[src/rtl/load_store_unit_if.sv]
// Request, response and data-Bram signals of the load/store unit.
// The slave modport is the unit; the master modport is the core plus Bram side.
interface load_store_unit_if;
  logic        req_valid_i;
  logic        req_ready_o;
  logic        is_load_i;
  logic        is_store_i;
  logic [2:0]  funct_i;
  logic [31:0] base_i;
  logic [11:0] imm_i;
  logic [31:0] store_data_i;
  logic [4:0]  rd_i;
  logic        mem_we_o;
  logic [31:0] mem_addr_o;
  logic [31:0] mem_wdata_o;
  logic [31:0] mem_rdata_i;
  logic        resp_valid_o;
  logic        resp_we_o;
  logic [4:0]  resp_rd_o;
  logic [31:0] resp_data_o;
  logic        misaligned_o;

  modport slave (
    input  req_valid_i, is_load_i, is_store_i, funct_i, base_i, imm_i, store_data_i, rd_i,
           mem_rdata_i,
    output req_ready_o, mem_we_o, mem_addr_o, mem_wdata_o, resp_valid_o, resp_we_o, resp_rd_o,
           resp_data_o, misaligned_o
  );

  modport master (
    output req_valid_i, is_load_i, is_store_i, funct_i, base_i, imm_i, store_data_i, rd_i,
           mem_rdata_i,
    input  req_ready_o, mem_we_o, mem_addr_o, mem_wdata_o, resp_valid_o, resp_we_o, resp_rd_o,
           resp_data_o, misaligned_o
  );
endinterface

[src/rtl/load_store_unit.sv]
// Memory-access stage: effective address, whole-word Bram access with read-modify-write for
// sub-word stores, load extraction and a one-cycle response pulse to write-back.
module load_store_unit #(
  parameter int unsigned MEM_LATENCY = 1
) (
  input logic              clk_i,
  input logic              rst_i,
  load_store_unit_if.slave bus
);

  typedef enum logic [1:0] {StIdle, StRead, StWrite, StResp} state_e;

  localparam logic [2:0] LastCnt = 3'(MEM_LATENCY);

  state_e      state_q, state_d;
  logic [2:0]  cnt_q, cnt_d;
  logic [31:0] ea_q, ea_d;
  logic [31:0] sdata_q, sdata_d;
  logic [31:0] rdata_q, rdata_d;
  logic [2:0]  funct_q, funct_d;
  logic [4:0]  rd_q, rd_d;
  logic        load_q, load_d;
  logic        err_q, err_d;

  logic [31:0] ea;
  logic        legal, misal, req_err;
  logic [31:0] merged, ld_data;
  logic [7:0]  lane_b;
  logic [15:0] lane_h;
  logic        resp, good_load;

  assign ea = bus.base_i + {{20{bus.imm_i[11]}}, bus.imm_i};

  always_comb begin
    legal = 1'b0;
    unique case (bus.funct_i)
      3'b000, 3'b001, 3'b010: legal = 1'b1;
      3'b100, 3'b101:         legal = bus.is_load_i;
      default:                legal = 1'b0;
    endcase
  end

  always_comb begin
    misal = 1'b0;
    unique case (bus.funct_i[1:0])
      2'b01:   misal = ea[0];
      2'b10:   misal = (ea[1:0] != 2'b00);
      default: misal = 1'b0;
    endcase
  end

  assign req_err = (bus.is_load_i == bus.is_store_i) | ~legal | misal;

  always_comb begin
    state_d = state_q;
    cnt_d   = cnt_q;
    ea_d    = ea_q;
    sdata_d = sdata_q;
    rdata_d = rdata_q;
    funct_d = funct_q;
    rd_d    = rd_q;
    load_d  = load_q;
    err_d   = err_q;
    unique case (state_q)
      StIdle: begin
        if (bus.req_valid_i) begin
          ea_d    = ea;
          sdata_d = bus.store_data_i;
          funct_d = bus.funct_i;
          rd_d    = bus.rd_i;
          load_d  = bus.is_load_i;
          err_d   = req_err;
          cnt_d   = 3'd0;
          if (req_err) begin
            state_d = StResp;
          end else if (bus.is_store_i && bus.funct_i == 3'b010) begin
            state_d = StWrite;
          end else begin
            state_d = StRead;
          end
        end
      end
      StRead: begin
        // Read data is sampled on the (MEM_LATENCY+1)-th edge spent in this state.
        if (cnt_q == LastCnt) begin
          rdata_d = bus.mem_rdata_i;
          state_d = load_q ? StResp : StWrite;
        end else begin
          cnt_d = cnt_q + 3'd1;
        end
      end
      StWrite: state_d = StResp;
      StResp:  state_d = StIdle;
      default: state_d = StIdle;
    endcase
  end

  always_ff @(posedge clk_i or posedge rst_i) begin
    if (rst_i) begin
      state_q <= StIdle;
      cnt_q   <= 3'd0;
      ea_q    <= 32'd0;
      sdata_q <= 32'd0;
      rdata_q <= 32'd0;
      funct_q <= 3'd0;
      rd_q    <= 5'd0;
      load_q  <= 1'b0;
      err_q   <= 1'b0;
    end else begin
      state_q <= state_d;
      cnt_q   <= cnt_d;
      ea_q    <= ea_d;
      sdata_q <= sdata_d;
      rdata_q <= rdata_d;
      funct_q <= funct_d;
      rd_q    <= rd_d;
      load_q  <= load_d;
      err_q   <= err_d;
    end
  end

  always_comb begin
    merged = rdata_q;
    unique case (funct_q[1:0])
      2'b00:   merged[{ea_q[1:0], 3'b000} +: 8] = sdata_q[7:0];
      2'b01:   merged[{ea_q[1], 4'b0000} +: 16] = sdata_q[15:0];
      default: merged = sdata_q;
    endcase
  end

  assign lane_b = rdata_q[{ea_q[1:0], 3'b000} +: 8];
  assign lane_h = rdata_q[{ea_q[1], 4'b0000} +: 16];

  always_comb begin
    ld_data = rdata_q;
    unique case (funct_q)
      3'b000:  ld_data = {{24{lane_b[7]}}, lane_b};
      3'b001:  ld_data = {{16{lane_h[15]}}, lane_h};
      3'b100:  ld_data = {24'd0, lane_b};
      3'b101:  ld_data = {16'd0, lane_h};
      default: ld_data = rdata_q;
    endcase
  end

  assign resp      = (state_q == StResp);
  assign good_load = load_q & ~err_q;

  // All outputs come from registers or state only, so mem_we_o drops with an async reset.
  assign bus.req_ready_o  = (state_q == StIdle);
  assign bus.mem_we_o     = (state_q == StWrite);
  assign bus.mem_addr_o   = {ea_q[31:2], 2'b00};
  assign bus.mem_wdata_o  = (state_q == StWrite) ? merged : 32'd0;
  assign bus.resp_valid_o = resp;
  assign bus.resp_we_o    = resp & good_load & (rd_q != 5'd0);
  assign bus.resp_rd_o    = resp ? rd_q : 5'd0;
  assign bus.resp_data_o  = (resp & good_load) ? ld_data : 32'd0;
  assign bus.misaligned_o = resp & err_q;

endmodule
[src/flat_wrapper.sv]
// flat-port wrapper written by rule: the top's interface ports become plain ports
module load_store_unit_flat 
#(
  parameter int unsigned MEM_LATENCY = 1
)
  (clk_i, rst_i, bus_req_valid_i, bus_is_load_i, bus_is_store_i, bus_funct_i, bus_base_i, bus_imm_i, bus_store_data_i, bus_rd_i, bus_mem_rdata_i, bus_req_ready_o, bus_mem_we_o, bus_mem_addr_o, bus_mem_wdata_o, bus_resp_valid_o, bus_resp_we_o, bus_resp_rd_o, bus_resp_data_o, bus_misaligned_o);
  load_store_unit_if bus_i ();
  input logic clk_i;
  input logic rst_i;
  input wire logic [$bits(bus_i.req_valid_i)-1:0] bus_req_valid_i;
  input wire logic [$bits(bus_i.is_load_i)-1:0] bus_is_load_i;
  input wire logic [$bits(bus_i.is_store_i)-1:0] bus_is_store_i;
  input wire logic [$bits(bus_i.funct_i)-1:0] bus_funct_i;
  input wire logic [$bits(bus_i.base_i)-1:0] bus_base_i;
  input wire logic [$bits(bus_i.imm_i)-1:0] bus_imm_i;
  input wire logic [$bits(bus_i.store_data_i)-1:0] bus_store_data_i;
  input wire logic [$bits(bus_i.rd_i)-1:0] bus_rd_i;
  input wire logic [$bits(bus_i.mem_rdata_i)-1:0] bus_mem_rdata_i;
  output wire logic [$bits(bus_i.req_ready_o)-1:0] bus_req_ready_o;
  output wire logic [$bits(bus_i.mem_we_o)-1:0] bus_mem_we_o;
  output wire logic [$bits(bus_i.mem_addr_o)-1:0] bus_mem_addr_o;
  output wire logic [$bits(bus_i.mem_wdata_o)-1:0] bus_mem_wdata_o;
  output wire logic [$bits(bus_i.resp_valid_o)-1:0] bus_resp_valid_o;
  output wire logic [$bits(bus_i.resp_we_o)-1:0] bus_resp_we_o;
  output wire logic [$bits(bus_i.resp_rd_o)-1:0] bus_resp_rd_o;
  output wire logic [$bits(bus_i.resp_data_o)-1:0] bus_resp_data_o;
  output wire logic [$bits(bus_i.misaligned_o)-1:0] bus_misaligned_o;
  assign bus_i.req_valid_i = bus_req_valid_i;
  assign bus_i.is_load_i = bus_is_load_i;
  assign bus_i.is_store_i = bus_is_store_i;
  assign bus_i.funct_i = bus_funct_i;
  assign bus_i.base_i = bus_base_i;
  assign bus_i.imm_i = bus_imm_i;
  assign bus_i.store_data_i = bus_store_data_i;
  assign bus_i.rd_i = bus_rd_i;
  assign bus_i.mem_rdata_i = bus_mem_rdata_i;
  assign bus_req_ready_o = bus_i.req_ready_o;
  assign bus_mem_we_o = bus_i.mem_we_o;
  assign bus_mem_addr_o = bus_i.mem_addr_o;
  assign bus_mem_wdata_o = bus_i.mem_wdata_o;
  assign bus_resp_valid_o = bus_i.resp_valid_o;
  assign bus_resp_we_o = bus_i.resp_we_o;
  assign bus_resp_rd_o = bus_i.resp_rd_o;
  assign bus_resp_data_o = bus_i.resp_data_o;
  assign bus_misaligned_o = bus_i.misaligned_o;
  load_store_unit #(.MEM_LATENCY(MEM_LATENCY)) u_core (.clk_i(clk_i), .rst_i(rst_i), .bus(bus_i));
endmodule
[config.mk]
export PLATFORM = ihp-sg13g2
export DESIGN_NAME = load_store_unit_flat
export DESIGN_NICKNAME = d
export VERILOG_FILES = /design/src/rtl/load_store_unit_if.sv /design/src/rtl/load_store_unit.sv /design/src/flat_wrapper.sv
export SDC_FILE = /design/constraint.sdc
export NUM_CORES = 1
export LEC_CHECK = 0
export ABC_AREA = 1
export BUFFER_PORTS_ARGS = -buffer_cell sg13g2_buf_2
export CAP_MARGIN = 20
export CORE_UTILIZATION = 30
export DETAILED_ROUTE_END_ITERATION = 6
export HOLD_SLACK_MARGIN = 0.1
export PLACE_DENSITY = 0.48
export SYNTH_ARGS = -nofsm -noshare
export SYNTH_HDL_FRONTEND = slang
export SYNTH_SLANG_ARGS = --single-unit
[constraint.sdc]
create_clock -name clk_i -period 3.8 [get_ports clk_i]
set_clock_uncertainty 0.2 [all_clocks]
set_input_delay 1.14 -clock clk_i [delete_from_list [all_inputs] [get_ports clk_i]]
set_output_delay 1.14 -clock clk_i [all_outputs]
set_load 0.02 [all_outputs]
==> results of run 1 <==
-- worst max-delay path, cell delays in order, from the launching register on --
cell,delay [ps]
sg13g2_dfrbpq_1,250
sg13g2_inv_1,130
sg13g2_nor3_1,380
sg13g2_a22oi_1,160
sg13g2_a21oi_1,180
sg13g2_buf_1,190
sg13g2_buf_1,170
sg13g2_a21oi_1,60
sg13g2_nor2_1,80
sg13g2_buf_2,120
-- kinds of logic (layout without fill, tap and decap cells) --
family	after synthesis	in the layout
compound gates	233	233
simple gates	299	299
xor+xnor	52	52
other cells	1	2
flops	111	111
buf+inv	168	410
mux	51	51
-- cells in the mapped netlist, types with 10 or more instances --
master,instances,share of area (%)
sg13g2_a22oi_1,37,3.1
sg13g2_dfrbpq_1,111,42
sg13g2_a21oi_1,126,8.8
sg13g2_nand2_1,90,5.0
sg13g2_nor2_1,112,6.2
sg13g2_nand2_2,28,2.3
sg13g2_buf_1,74,4.1
sg13g2_xor2_1,26,2.9
sg13g2_o21ai_1,59,4.1
sg13g2_xnor2_1,26,2.9
sg13g2_a221oi_1,10,1.1
sg13g2_mux2_1,51,7.1
sg13g2_nand3_1,28,2.0
sg13g2_inv_1,87,3.6
-- power by group --
group | total, mW | switching [mW] | internal (mW)
Sequential | 2.73 | 0.377 | 2.36
Combinational | 2.14 | 1.29 | 0.855
Clock | 0.970 | 0.337 | 0.631
-- sequential cells by signal, indices dropped and copies added (netlist names) --
name            flops
u_core.state_q      2
u_core.err_q        1
u_core.ea_q        32
u_core.sdata_q     32
u_core.rdata_q     32
u_core.cnt_q        3
u_core.funct_q      3
u_core.load_q       1
u_core.rd_q         5
-- final timing paths --
kind,end,slack (ps),cells past startpoint
worst max-delay path,bus_resp_data_o[17],440,9
worst min-delay path,u_core.sdata_q[26],100,2
worst max register to register,u_core.sdata_q[14],2070,7
worst min register to register,u_core.sdata_q[26],100,2
max in group asynchronous,u_core.rdata_q[21],1620,5
min in group asynchronous,u_core.funct_q[1],1030,2
-- layout make-up --
| cell class | count | area (µm²) |
|---|---|---|
| fill | 2826 | 26800 |
| sequential | 111 | 5440 |
| tie | 2 | 14.5 |
| clock buffer | 17 | 749 |
| inverter | 87 | 474 |
| timing repair buffer | 305 | 2630 |
| multi-input combinational | 635 | 6340 |
| clock inverter | 1 | 5.44 |
-- stage by stage --
step / hold WS [ps] / std cells / setup slack (ps) / utilization, %
finish: 95.3 / 1158 / 444 / 36.9
global route: 120 / 1158 / 278 / 36.9
CTS: 100 / 1158 / 456 / 36.9
detailed placement: 90.5 / 1139 / 498 / 35.1
global placement: 88.4 / 1139 / 548 / 35.1
floorplan: 69.3 / 916 / 347 / -
-- routing by layer --
| metal | share of wire [%] | wire (µm) | GRT usage, % | up-vias |
|---|---|---|---|---|
| Metal2 | 48 | 17400 | 17.7 | 3135 |
| Metal5 | 0 | 0 | 0 | - |
| Metal4 | 2.4 | 878 | 0.184 | 0 |
| Metal3 | 50 | 18100 | 14.3 | 99 |
| Metal1 | - | - | - | 3592 |
==> impl_results.html, run 1 <==
<table>
<tr><th>Metric</th><th>Value</th></tr>
<tr><th colspan="2">Status</th></tr>
<tr><td>Run status</td><td>complete, but fails checks</td></tr>
<tr><td>Violated checks</td><td>max-fanout violations</td></tr>
<tr><th colspan="2">CTS</th></tr>
<tr><td>Clock tree from TritonCTS</td><td>done</td></tr>
<tr><td>Clock Sink Count</td><td>between 100 and 150</td></tr>
<tr><td>Total of hold buffers inserted after clock tree synthesis</td><td>1</td></tr>
<tr><td>Skew-Pair Late Insertion Delay</td><td>about 300 ps</td></tr>
<tr><td>Worst-case clock buffer depth</td><td>2</td></tr>
<tr><td># Post-CTS Setup Buffers</td><td>0</td></tr>
<tr><td>Root buf cell</td><td>sg13g2_buf_8</td></tr>
<tr><td>Post-cts repair resize count</td><td>0</td></tr>
<tr><td>H-tree level count</td><td>4</td></tr>
<tr><td>CTS buffer count</td><td>17</td></tr>
<tr><td>Clock transition at the registers of the reported paths</td><td>30 ps</td></tr>
<tr><th colspan="2">STA</th></tr>
<tr><td>Post-layout min period</td><td>3360 ps</td></tr>
<tr><td>Maximum clock frequency</td><td>0.298 GHz</td></tr>
<tr><td>Post-route setup TNS</td><td>0 ps</td></tr>
<tr><td>Number of max-fanout violations in the final report</td><td>1</td></tr>
<tr><td>Crit share post-route</td><td>88.3%</td></tr>
<tr><td>Transition time of the tightest slew-check pin</td><td>roughly 450 ps</td></tr>
<tr><td>Max transition margin</td><td>82.1%</td></tr>
<tr><td>RSZ-0062 raised after global routing</td><td>false</td></tr>
<tr><td>Final-report hold violation count</td><td>0</td></tr>
<tr><td>Max-slew violation total from the final report</td><td>0</td></tr>
<tr><td>Final setup violating endpoints</td><td>0</td></tr>
<tr><th colspan="2">Synthesis</th></tr>
<tr><td>Post-synthesis mux area share</td><td>7.11%</td></tr>
<tr><td>Area share of xor/xnor cells in the synthesized design</td><td>5.80%</td></tr>
<tr><td>Register bit count reported by yosys</td><td>roughly 110</td></tr>
<tr><td>Post-Syn Instances</td><td>915</td></tr>
<tr><td>Cell area after synthesis</td><td>13000 µm²</td></tr>
<tr><td>Number of library cell types mapped by synthesis</td><td>29</td></tr>
<tr><td>Yosys warning count</td><td>1</td></tr>
<tr><td>Fraction of the mapped netlist area in compound gates</td><td>17.2%</td></tr>
<tr><td>Post-synthesis average cell area</td><td>around 14 µm²</td></tr>
<tr><td>Sequential-to-total area share from yosys stat</td><td>41.8%</td></tr>
<tr><td>Synth Flop Type</td><td>sg13g2_dfrbpq_1</td></tr>
<tr><td>Simple-Gate Fraction of Synth Area</td><td>a little under a fifth</td></tr>
<tr><td>Largest family of logic cells by synthesized area</td><td>simple AND/OR/NAND/NOR gates</td></tr>
<tr><th colspan="2">Placement</th></tr>
<tr><td>Placed inst area</td><td>between 10000 and 15000 µm²</td></tr>
<tr><td>Number of port buffers</td><td>224</td></tr>
<tr><td>Routability congestion estimate</td><td>0.538</td></tr>
<tr><td>Final HPWL from detailed placement</td><td>30500 µm</td></tr>
<tr><th colspan="2">Detailed routing</th></tr>
<tr><td>Wirelength per Cell</td><td>31.4 µm</td></tr>
<tr><td>Vias</td><td>6826</td></tr>
<tr><td>Number of nets still failing antenna checks after routing</td><td>0</td></tr>
<tr><td>Via density per instance</td><td>5.89</td></tr>
<tr><td>Detailed Routing Iterations Pass 1</td><td>4</td></tr>
<tr><td>Total routed wirelength</td><td>36300 µm</td></tr>
<tr><td>Number of violations reported at the end of detailed-routing iteration 0</td><td>roughly 290</td></tr>
<tr><td>Residual DRC</td><td>0</td></tr>
<tr><th colspan="2">Global route</th></tr>
<tr><td>Initial antenna violation count</td><td>0</td></tr>
<tr><td>Largest net degree at the start of global routing</td><td>17</td></tr>
<tr><td>First-pass GRT wire length</td><td>roughly 52000 µm</td></tr>
<tr><td>Number of global-route vias before repair</td><td>between 7000 and 8000</td></tr>
<tr><td>Grt ovf</td><td>0</td></tr>
<tr><td>Overall Global Routing Usage</td><td>7.98%</td></tr>
<tr><th colspan="2">Floorplanning</th></tr>
<tr><td>I/O Pins</td><td>227</td></tr>
<tr><td>Overall die height</td><td>243 µm</td></tr>
<tr><td>Core footprint</td><td>about 42000 µm²</td></tr>
<tr><td>Horizontal die dimension</td><td>243 µm</td></tr>
<tr><td>Number of rows created at floorplan</td><td>54</td></tr>
<tr><td>Area enclosed by the die boundary</td><td>about 60000 µm²</td></tr>
<tr><td>Tap cells</td><td>0</td></tr>
<tr><td>Initial core utilization</td><td>between 30 and 40%</td></tr>
<tr><th colspan="2">Final layout</th></tr>
<tr><td>Share of cells above drive strength 1</td><td>23.6%</td></tr>
<tr><td>Number of nets at the end of the flow</td><td>1280</td></tr>
<tr><td>Most frequent cells in the layout</td><td>sg13g2_buf_2 (225), sg13g2_a21oi_1 (126), sg13g2_nor2_1 (112)</td></tr>
<tr><td>Area delta synth-&gt;final</td><td>20.3%</td></tr>
<tr><td>Most common library cell in the layout ignoring fill and taps</td><td>sg13g2_buf_2</td></tr>
<tr><td>Total non-filler cell area in the finished layout</td><td>15700 µm²</td></tr>
<tr><td>Antenna diode count</td><td>0</td></tr>
<tr><th colspan="2">Worst setup path</th></tr>
<tr><td>Critical Path Start</td><td>u_core.ea_q[1]</td></tr>
<tr><td>R2r startpoint</td><td>u_core.state_q[1]</td></tr>
<tr><td>Kind of critical path</td><td>reg2out</td></tr>
<tr><td>Worst Path Required</td><td>2460 ps</td></tr>
<tr><td>Sort of element at the end of the critical path</td><td>output port</td></tr>
<tr><td>CP Launch Type</td><td>flip-flop</td></tr>
<tr><td>Arr. time, crit path</td><td>2020 ps</td></tr>
<tr><td>Maximum net fanout on the critical path</td><td>8</td></tr>
<tr><th colspan="2">Job</th></tr>
<tr><td>Max-cap violation count</td><td>0</td></tr>
<tr><th colspan="2">Min path</th></tr>
<tr><td>Source of the worst hold timing path</td><td>u_core.sdata_q[26]</td></tr>
<tr><td>Path class of the lowest-slack min-delay path</td><td>reg2reg</td></tr>
<tr><th colspan="2">Power</th></tr>
<tr><td>Static leakage</td><td>1740 nW</td></tr>
<tr><td>Total power draw</td><td>~5.8 mW</td></tr>
<tr><td>Highest ir drop seen on vdd</td><td>0.00451 V</td></tr>
<tr><td>Power density relative to cell area</td><td>374 nW/µm²</td></tr>
</table>
Power figures use the tool's default switching activity.
==> run 2, diff against run 1 <==
Settings changed: BUFFER_PORTS_ARGS -buffer_cell sg13g2_buf_2 to -buffer_cell sg13g2_buf_1, MAX_ROUTING_LAYER set to Metal4, PLACE_DENSITY 0.48 to unset, PLACE_DENSITY_LB_ADDON set to 0.2.
==> impl_results.html, run 2 (synthesis results as in run 1) <==
<table>
<tr><th>Metric</th><th>Value</th></tr>
<tr><th colspan="2">Status</th></tr>
<tr><td>Run status</td><td>complete, but fails checks</td></tr>
<tr><td>Violated checks</td><td>max-fanout violations</td></tr>
<tr><th colspan="2">Detailed routing</th></tr>
<tr><td>Number of nets still failing antenna checks after routing</td><td>0 (unchanged)</td></tr>
<tr><td>Vias</td><td>6758 (-1.0%)</td></tr>
<tr><td>Total routed wirelength</td><td>35200 µm (-3.1%)</td></tr>
<tr><td>Wirelength per Cell</td><td>30.5 µm (-2.8%)</td></tr>
<tr><td>Residual DRC</td><td>0 (unchanged)</td></tr>
<tr><td>Number of violations reported at the end of detailed-routing iteration 0</td><td>289 (-0.69%)</td></tr>
<tr><td>Detailed Routing Iterations Pass 1</td><td>4 (unchanged)</td></tr>
<tr><td>Via density per instance</td><td>5.85 (-0.74%)</td></tr>
<tr><th colspan="2">Final layout</th></tr>
<tr><td>Share of cells above drive strength 1</td><td>4.16% (-19 points)</td></tr>
<tr><td>Utilization after layout</td><td>35.9% (-1.0 points)</td></tr>
<tr><td>Non-filler instance count after layout</td><td>1155 (-0.26%)</td></tr>
<tr><td>Total non-filler cell area in the finished layout</td><td>15200 µm² (-2.8%)</td></tr>
<tr><td>Most frequent cells in the layout</td><td>sg13g2_buf_1 (302), sg13g2_a21oi_1 (126), sg13g2_nor2_1 (112)</td></tr>
<tr><td>Most common library cell in the layout ignoring fill and taps</td><td>sg13g2_buf_1</td></tr>
<tr><td>Area delta synth-&gt;final</td><td>16.9%</td></tr>
<tr><td>Antenna diode count</td><td>0 (unchanged)</td></tr>
<tr><td>Number of nets at the end of the flow</td><td>1277 (-0.23%)</td></tr>
<tr><td>Top Registers</td><td>u_core.ea_q: 32 flops, u_core.rdata_q: 32 flops, u_core.sdata_q: 32 flops</td></tr>
<tr><th colspan="2">CTS</th></tr>
<tr><td>Skew-Pair Late Insertion Delay</td><td>300 ps (about the same)</td></tr>
<tr><td>Root buf cell</td><td>sg13g2_buf_8</td></tr>
<tr><td>Post-cts repair resize count</td><td>0 (unchanged)</td></tr>
<tr><td>CTS buffer count</td><td>17 (unchanged)</td></tr>
<tr><td>Clock Sink Count</td><td>111 (unchanged)</td></tr>
<tr><td>Total of hold buffers inserted after clock tree synthesis</td><td>0 (-1)</td></tr>
<tr><td>H-tree level count</td><td>4 (unchanged)</td></tr>
<tr><td>Clock transition at the registers of the reported paths</td><td>30 ps (about the same)</td></tr>
<tr><td>Clock tree from TritonCTS</td><td>done</td></tr>
<tr><td># Post-CTS Setup Buffers</td><td>0 (unchanged)</td></tr>
<tr><td>Worst-case clock buffer depth</td><td>2 (unchanged)</td></tr>
<tr><th colspan="2">STA</th></tr>
<tr><td>Post-layout min period</td><td>3260 ps (-99.8 ps)</td></tr>
<tr><td>Number of max-fanout violations in the final report</td><td>1 (unchanged)</td></tr>
<tr><td>Max-slew violation total from the final report</td><td>0 (unchanged)</td></tr>
<tr><td>Final setup violating endpoints</td><td>0 (unchanged)</td></tr>
<tr><td>Crit share post-route</td><td>85.7% (-2.6 points)</td></tr>
<tr><td>Final-report hold violation count</td><td>0 (unchanged)</td></tr>
<tr><td>RSZ-0062 raised after global routing</td><td>false</td></tr>
<tr><td>Max transition margin</td><td>85.4% (+3.3 points)</td></tr>
<tr><td>Post-route setup TNS</td><td>0 ps (unchanged)</td></tr>
<tr><td>Transition time of the tightest slew-check pin</td><td>366 ps (-82.4 ps)</td></tr>
<tr><td>Maximum clock frequency</td><td>0.307 GHz (+3.1%)</td></tr>
<tr><th colspan="2">Worst setup path</th></tr>
<tr><td>Capture point of the worst reg-to-reg path</td><td>u_core.sdata_q[23]</td></tr>
<tr><td>Worst Path Required</td><td>2460 ps (about the same)</td></tr>
<tr><td>Sort of element at the end of the critical path</td><td>output port</td></tr>
<tr><td>Category of cells accounting for the largest share of critical-path delay</td><td>simple AND/OR/NAND/NOR gates</td></tr>
<tr><td>Arr. time, crit path</td><td>1920 ps (-100 ps)</td></tr>
<tr><td>Maximum net fanout on the critical path</td><td>8 (unchanged)</td></tr>
<tr><td>Critical path destination</td><td>bus_mem_wdata_o[0]</td></tr>
<tr><td>Kind of critical path</td><td>reg2out</td></tr>
<tr><td>R2r setup slk</td><td>1980 ps (-90 ps)</td></tr>
<tr><td>Worst-path cell chain</td><td>nor2_1 &gt; inv_1 &gt; nor2_1 &gt; nor2_1 &gt; buf_1 &gt; buf_1 &gt; o21ai_1 &gt; a21oi_1 &gt; buf_1</td></tr>
<tr><td>Slowest stage cell, crit path</td><td>sg13g2_dfrbpq_1</td></tr>
<tr><td>Delay of the slowest cell on the worst path</td><td>250 ps (-130 ps)</td></tr>
<tr><td>Critical path buffer and inverter count</td><td>4 (unchanged)</td></tr>
<tr><td>Worst r2r path cells</td><td>7 (unchanged)</td></tr>
<tr><td>R2r startpoint</td><td>u_core.state_q[1]</td></tr>
<tr><td>Critical Path Start</td><td>u_core.funct_q[1]</td></tr>
<tr><td>Count of cell instances traversed by the critical path</td><td>9 (unchanged)</td></tr>
<tr><td>CP Launch Type</td><td>flip-flop</td></tr>
<tr><th colspan="2">Global route</th></tr>
<tr><td>Overall Global Routing Usage</td><td>10.7% (+2.7 points)</td></tr>
<tr><td>Initial antenna violation count</td><td>0 (unchanged)</td></tr>
<tr><td>Number of global-route vias before repair</td><td>7104 (-1.6%)</td></tr>
<tr><td>First-pass GRT wire length</td><td>50700 µm (-2.1%)</td></tr>
<tr><td>Largest net degree at the start of global routing</td><td>17 (unchanged)</td></tr>
<tr><td>Grt ovf</td><td>0 (unchanged)</td></tr>
<tr><th colspan="2">Floorplanning</th></tr>
<tr><td>Area enclosed by the die boundary</td><td>59200 µm² (unchanged)</td></tr>
<tr><td>Core footprint</td><td>42400 µm² (unchanged)</td></tr>
<tr><td>Number of rows created at floorplan</td><td>54 (unchanged)</td></tr>
<tr><td>Initial core utilization</td><td>30.7% (unchanged)</td></tr>
<tr><td>Horizontal die dimension</td><td>243 µm (unchanged)</td></tr>
<tr><td>Overall die height</td><td>243 µm (unchanged)</td></tr>
<tr><td>Tap cells</td><td>0 (unchanged)</td></tr>
<tr><td>I/O Pins</td><td>227 (unchanged)</td></tr>
<tr><th colspan="2">Placement</th></tr>
<tr><td>Routability congestion estimate</td><td>0.678 (+26%)</td></tr>
<tr><td>Number of port buffers</td><td>224 (unchanged)</td></tr>
<tr><td>Placed instance count</td><td>1137 (-0.18%)</td></tr>
<tr><td>Placed inst area</td><td>14500 µm² (-2.8%)</td></tr>
<tr><td>Final HPWL from detailed placement</td><td>29900 µm (-1.9%)</td></tr>
<tr><th colspan="2">Job</th></tr>
<tr><td>Max-cap violation count</td><td>0 (unchanged)</td></tr>
<tr><th colspan="2">Power</th></tr>
<tr><td>Power density relative to cell area</td><td>377 nW/µm² (+0.97%)</td></tr>
<tr><td>Total power draw</td><td>5.74 mW (-1.9%)</td></tr>
<tr><td>Static leakage</td><td>1760 nW (+1.1%)</td></tr>
<tr><td>Highest ir drop seen on vdd</td><td>0.00530 V (+17%)</td></tr>
<tr><th colspan="2">Min path</th></tr>
<tr><td>Path class of the lowest-slack min-delay path</td><td>reg2reg</td></tr>
</table>
==> run 2: worst min-delay path by stage <==
| stage | slack, ps | startpoint | depth (start not counted) | to |
|---|---|---|---|---|
| floorplan | 70 | u_core.ea_q[28] | 2 | u_core.ea_q[28] |
| global placement | 90 | u_core.sdata_q[24] | 2 | u_core.sdata_q[24] |
| detailed placement | 90 | u_core.ea_q[8] | 2 | u_core.ea_q[8] |
| CTS | 100 | u_core.ea_q[25] | 2 | u_core.ea_q[25] |
| global route | 110 | u_core.ea_q[6] | 2 | u_core.ea_q[6] |
| finish | 100 | u_core.sdata_q[24] | 2 | u_core.sdata_q[24] |
==> run 2: worst min-delay path: cells and delay by family, from the launching register on <==
family                 cells  cell delay (ps)
AOI/OAI and AO/OA          1               50
DFF                        1              170
buffers and inverters      1               40
==> run 2: where the power goes <==
group	switching, mW	total, mW	internal (mW)
clock	0.341	0.974	0.631
sequential	0.363	2.72	2.36
combinational	1.29	2.05	0.759
total	1.99	5.74	3.75
==> run 2: through the flow <==
| step | worst slack (ps) | hold slack, ps |
|---|---|---|
| CTS | 542 | 103 |
| floorplan | 347 | 69.3 |
| global placement | 525 | 90.4 |
| finish | 544 | 96.4 |
| global route | 332 | 115 |
| detailed placement | 481 | 94.0 |
==> run 2: cell type report <==
type | instances | area (µm²)
multi-input combinational | 635 | 6340
sequential | 111 | 5440
clock buffer | 17 | 749
tie | 2 | 14.5
timing repair buffer | 302 | 2190
clock inverter | 1 | 5.44
inverter | 87 | 474
fill | 2807 | 27200
==> run 2: layer usage <==
| metal | global-route usage (%) | wire (µm) | vias up | part of all wire [%] |
|---|---|---|---|---|
| Metal5 | - | 0 | - | 0 |
| Metal2 | 17.4 | 17200 | 3090 | 49 |
| Metal4 | 0 | 391 | 0 | 1.1 |
| Metal1 | - | - | 3582 | - |
| Metal3 | 13.9 | 17600 | 86 | 50 |
==> run 3, diff against run 2 <==
Settings changed: CELL_PAD_IN_SITES_DETAIL_PLACEMENT set to 1, CELL_PAD_IN_SITES_GLOBAL_PLACEMENT set to 1, CTS_CLUSTER_SIZE set to 4, SLEW_MARGIN set to 25.
==> impl_results.html, run 3 (synthesis results as in run 1) <==
<table>
<tr><th>Metric</th><th>Value</th></tr>
<tr><th colspan="2">Min path</th></tr>
<tr><td>Sink of the worst hold path</td><td>u_core.ea_q[29]</td></tr>
<tr><td>Cell depth of the worst hold path</td><td>2 (unchanged)</td></tr>
<tr><td>Path class of the lowest-slack min-delay path</td><td>reg2reg</td></tr>
<tr><td>Source of the worst hold timing path</td><td>u_core.ea_q[29]</td></tr>
<tr><th colspan="2">Final layout</th></tr>
<tr><td>Antenna diode count</td><td>0 (unchanged)</td></tr>
<tr><td>Filler Cells Inserted</td><td>3162 (+13%)</td></tr>
<tr><td>Top Registers</td><td>u_core.ea_q: 32 flops, u_core.rdata_q: 32 flops, u_core.sdata_q: 32 flops</td></tr>
<tr><td>Area delta synth-&gt;final</td><td>17.4%</td></tr>
<tr><td>Most frequent cells in the layout</td><td>sg13g2_buf_1 (308), sg13g2_a21oi_1 (126), sg13g2_nor2_1 (112)</td></tr>
<tr><td>Utilization after layout</td><td>36.0% (+0.14 points)</td></tr>
<tr><td>Share of cells above drive strength 1</td><td>4.13% (-0.025 points)</td></tr>
<tr><td>Most common library cell in the layout ignoring fill and taps</td><td>sg13g2_buf_1</td></tr>
<tr><td>Number of nets at the end of the flow</td><td>1284 (+0.55%)</td></tr>
<tr><th colspan="2">STA</th></tr>
<tr><td>Max-slew violation total from the final report</td><td>0 (unchanged)</td></tr>
<tr><td>Post-layout min period</td><td>3300 ps (+42.7 ps)</td></tr>
<tr><td>Final-report hold violation count</td><td>0 (unchanged)</td></tr>
<tr><td>Worst hold slack</td><td>97.1 ps (+0.604 ps)</td></tr>
<tr><td>Crit share post-route</td><td>86.8% (+1.1 points)</td></tr>
<tr><td>Final setup violating endpoints</td><td>0 (unchanged)</td></tr>
<tr><td>RSZ-0062 raised after global routing</td><td>false</td></tr>
<tr><td>Transition time of the tightest slew-check pin</td><td>363 ps (-3.70 ps)</td></tr>
<tr><td>Max transition margin</td><td>85.5% (+0.15 points)</td></tr>
<tr><td>Number of max-fanout violations in the final report</td><td>1 (unchanged)</td></tr>
<tr><td>Maximum clock frequency</td><td>0.303 GHz (-1.3%)</td></tr>
<tr><td>Post-route setup TNS</td><td>0 ps (unchanged)</td></tr>
<tr><th colspan="2">CTS</th></tr>
<tr><td>Clock Sink Count</td><td>111 (unchanged)</td></tr>
<tr><td>CTS buffer count</td><td>17 (unchanged)</td></tr>
<tr><td>Clock transition at the registers of the reported paths</td><td>30 ps (about the same)</td></tr>
<tr><td>H-tree level count</td><td>4 (unchanged)</td></tr>
<tr><td>Skew-Pair Late Insertion Delay</td><td>300 ps (about the same)</td></tr>
<tr><td>Root buf cell</td><td>sg13g2_buf_8</td></tr>
<tr><td>Worst-case clock buffer depth</td><td>2 (unchanged)</td></tr>
<tr><td>Clock tree from TritonCTS</td><td>done</td></tr>
<tr><th colspan="2">Detailed routing</th></tr>
<tr><td>Vias</td><td>6885 (+1.9%)</td></tr>
<tr><td>Total routed wirelength</td><td>37400 µm (+6.2%)</td></tr>
<tr><td>Number of violations reported at the end of detailed-routing iteration 0</td><td>290 (+0.35%)</td></tr>
<tr><td>Residual DRC</td><td>0 (unchanged)</td></tr>
<tr><td>Number of nets still failing antenna checks after routing</td><td>0 (unchanged)</td></tr>
<tr><td>Wirelength per Cell</td><td>32.2 µm (+5.6%)</td></tr>
<tr><td>Via density per instance</td><td>5.93 (+1.3%)</td></tr>
<tr><td>Detailed Routing Iterations Pass 1</td><td>4 (unchanged)</td></tr>
<tr><th colspan="2">Placement</th></tr>
<tr><td>Routability congestion estimate</td><td>0.658 (-3.0%)</td></tr>
<tr><td>Final HPWL from detailed placement</td><td>31900 µm (+6.5%)</td></tr>
<tr><td>Number of port buffers</td><td>224 (unchanged)</td></tr>
<tr><th colspan="2">Worst setup path</th></tr>
<tr><td>Kind of critical path</td><td>reg2out</td></tr>
<tr><td>Arr. time, crit path</td><td>1960 ps (+40 ps)</td></tr>
<tr><td>R2r startpoint</td><td>u_core.state_q[1]</td></tr>
<tr><td>Maximum net fanout on the critical path</td><td>8 (unchanged)</td></tr>
<tr><td>R2r setup slk</td><td>1910 ps (-70 ps)</td></tr>
<tr><td>Worst Path Required</td><td>2460 ps (about the same)</td></tr>
<tr><td>Capture point of the worst reg-to-reg path</td><td>u_core.ea_q[6]</td></tr>
<tr><td>Worst r2r path cells</td><td>8 (+1)</td></tr>
<tr><td>Sort of element at the end of the critical path</td><td>output port</td></tr>
<tr><td>CP Launch Type</td><td>flip-flop</td></tr>
<tr><th colspan="2">Global route</th></tr>
<tr><td>Initial antenna violation count</td><td>0 (unchanged)</td></tr>
<tr><td>Number of global-route vias before repair</td><td>7537 (+6.1%)</td></tr>
<tr><td>First-pass GRT wire length</td><td>54400 µm (+7.3%)</td></tr>
<tr><td>Overall Global Routing Usage</td><td>11.4% (+0.69 points)</td></tr>
<tr><td>Largest net degree at the start of global routing</td><td>17 (unchanged)</td></tr>
<tr><td>Grt ovf</td><td>0 (unchanged)</td></tr>
<tr><th colspan="2">Power</th></tr>
<tr><td>Switching power of the nets</td><td>2.03 mW (+1.7%)</td></tr>
<tr><td>Combinational share of power</td><td>36.0% (+0.4 points)</td></tr>
<tr><td>Highest ir drop seen on vdd</td><td>0.00734 V (+39%)</td></tr>
<tr><td>Internal power consumption</td><td>3.76 mW (+0.28%)</td></tr>
<tr><td>Switch share</td><td>35.0% (+0.33 points)</td></tr>
<tr><td>Static leakage</td><td>1660 nW (-5.8%)</td></tr>
<tr><td>Power density relative to cell area</td><td>379 nW/µm² (+0.38%)</td></tr>
<tr><td>Portion of total power attributed to the clock network</td><td>16.7% (-0.3 points)</td></tr>
<tr><td>Flop pwr share</td><td>47.3% (about the same)</td></tr>
<tr><th colspan="2">Floorplanning</th></tr>
<tr><td>Area enclosed by the die boundary</td><td>59200 µm² (unchanged)</td></tr>
<tr><td>Number of rows created at floorplan</td><td>54 (unchanged)</td></tr>
<tr><td>Core footprint</td><td>42400 µm² (unchanged)</td></tr>
<tr><td>Initial core utilization</td><td>30.7% (unchanged)</td></tr>
<tr><td>Overall die height</td><td>243 µm (unchanged)</td></tr>
<tr><td>Horizontal die dimension</td><td>243 µm (unchanged)</td></tr>
<tr><td>Tap cells</td><td>0 (unchanged)</td></tr>
<tr><td>I/O Pins</td><td>227 (unchanged)</td></tr>
<tr><th colspan="2">Status</th></tr>
<tr><td>Violated checks</td><td>max-fanout violations</td></tr>
<tr><td>Run status</td><td>complete, but fails checks</td></tr>
<tr><th colspan="2">Job</th></tr>
<tr><td>Max-cap violation count</td><td>0 (unchanged)</td></tr>
</table>
-- run 3: per-layer routing --
| metal | GRT usage (%) | vias to the layer above | wire [µm] |
|---|---|---|---|
| Metal2 | 19.5 | 3231 | 19400 |
| Metal3 | 14.0 | 56 | 17600 |
| Metal5 | - | - | 0 |
| Metal1 | - | 3598 | - |
| Metal4 | 0 | 0 | 325 |
-- run 3: stage by stage --
stage          area (µm²)  std cells  total power, mW  setup WS, ps
6_report            15300       1162             5.78           501
5_1_grt             15300       1162             6.13           286
4_1_cts             15300       1162             5.83           493
3_5_place_dp        14500       1143             4.84           528
3_3_place_gp        14500       1143             4.81           583
2_1_floorplan       13000        916             4.07           347
-- run 3: cell type report --
| type | count | area, µm² | share of cell area, % |
|---|---|---|---|
| Inverter | 87 | 474 | 3.10 |
| Timing Repair Buffer | 309 | 2250 | 14.7 |
| Multi-Input combinational cell | 635 | 6340 | 41.5 |
| Tie cell | 2 | 14.5 | 0.0950 |
| Sequential cell | 111 | 5440 | 35.6 |
| Clock inverter | 1 | 5.44 | 0.0356 |
| Clock buffer | 17 | 749 | 4.91 |
-- run 3: worst max-delay path, stage by stage, from the launching register on --
cell,delay (ps)
sg13g2_dfrbpq_1,230
sg13g2_inv_1,120
sg13g2_nor3_1,320
sg13g2_a22oi_1,160
sg13g2_a21oi_1,220
sg13g2_buf_1,170
sg13g2_buf_1,180
sg13g2_a21oi_1,60
sg13g2_nor2_1,70
sg13g2_buf_1,140
-- run 3: worst max path at each step --
stage | start | to | slack [ps] | depth (start not counted)
after floorplan | rst_i | u_core.cnt_q[0] | 350 | 1
after global placement | bus_base_i[0] | u_core.ea_q[31] | 580 | 23
after detailed placement | bus_base_i[0] | u_core.ea_q[31] | 530 | 23
after CTS | u_core.ea_q[1] | bus_resp_data_o[19] | 490 | 9
after global routing | u_core.ea_q[1] | bus_resp_data_o[20] | 290 | 9
final | u_core.ea_q[1] | bus_resp_data_o[31] | 500 | 9
-- run 3: repair_timing --
action,4_1_cts,5_1_grt
gates resized for setup,0,0
setup endpoints to repair,0,0
hold buffers,1,0
setup buffers,0,0
hold endpoints to repair,1,0
-- run 3: power by group through the flow --
stage,combinational [mW],sequential (mW),clock [mW]
6_report,2.08,2.73,0.969
5_1_grt,2.31,2.80,1.03
4_1_cts,2.10,2.74,0.988
3_5_place_dp,2.08,2.75,0
3_3_place_gp,2.06,2.76,0
2_1_floorplan,1.53,2.54,0
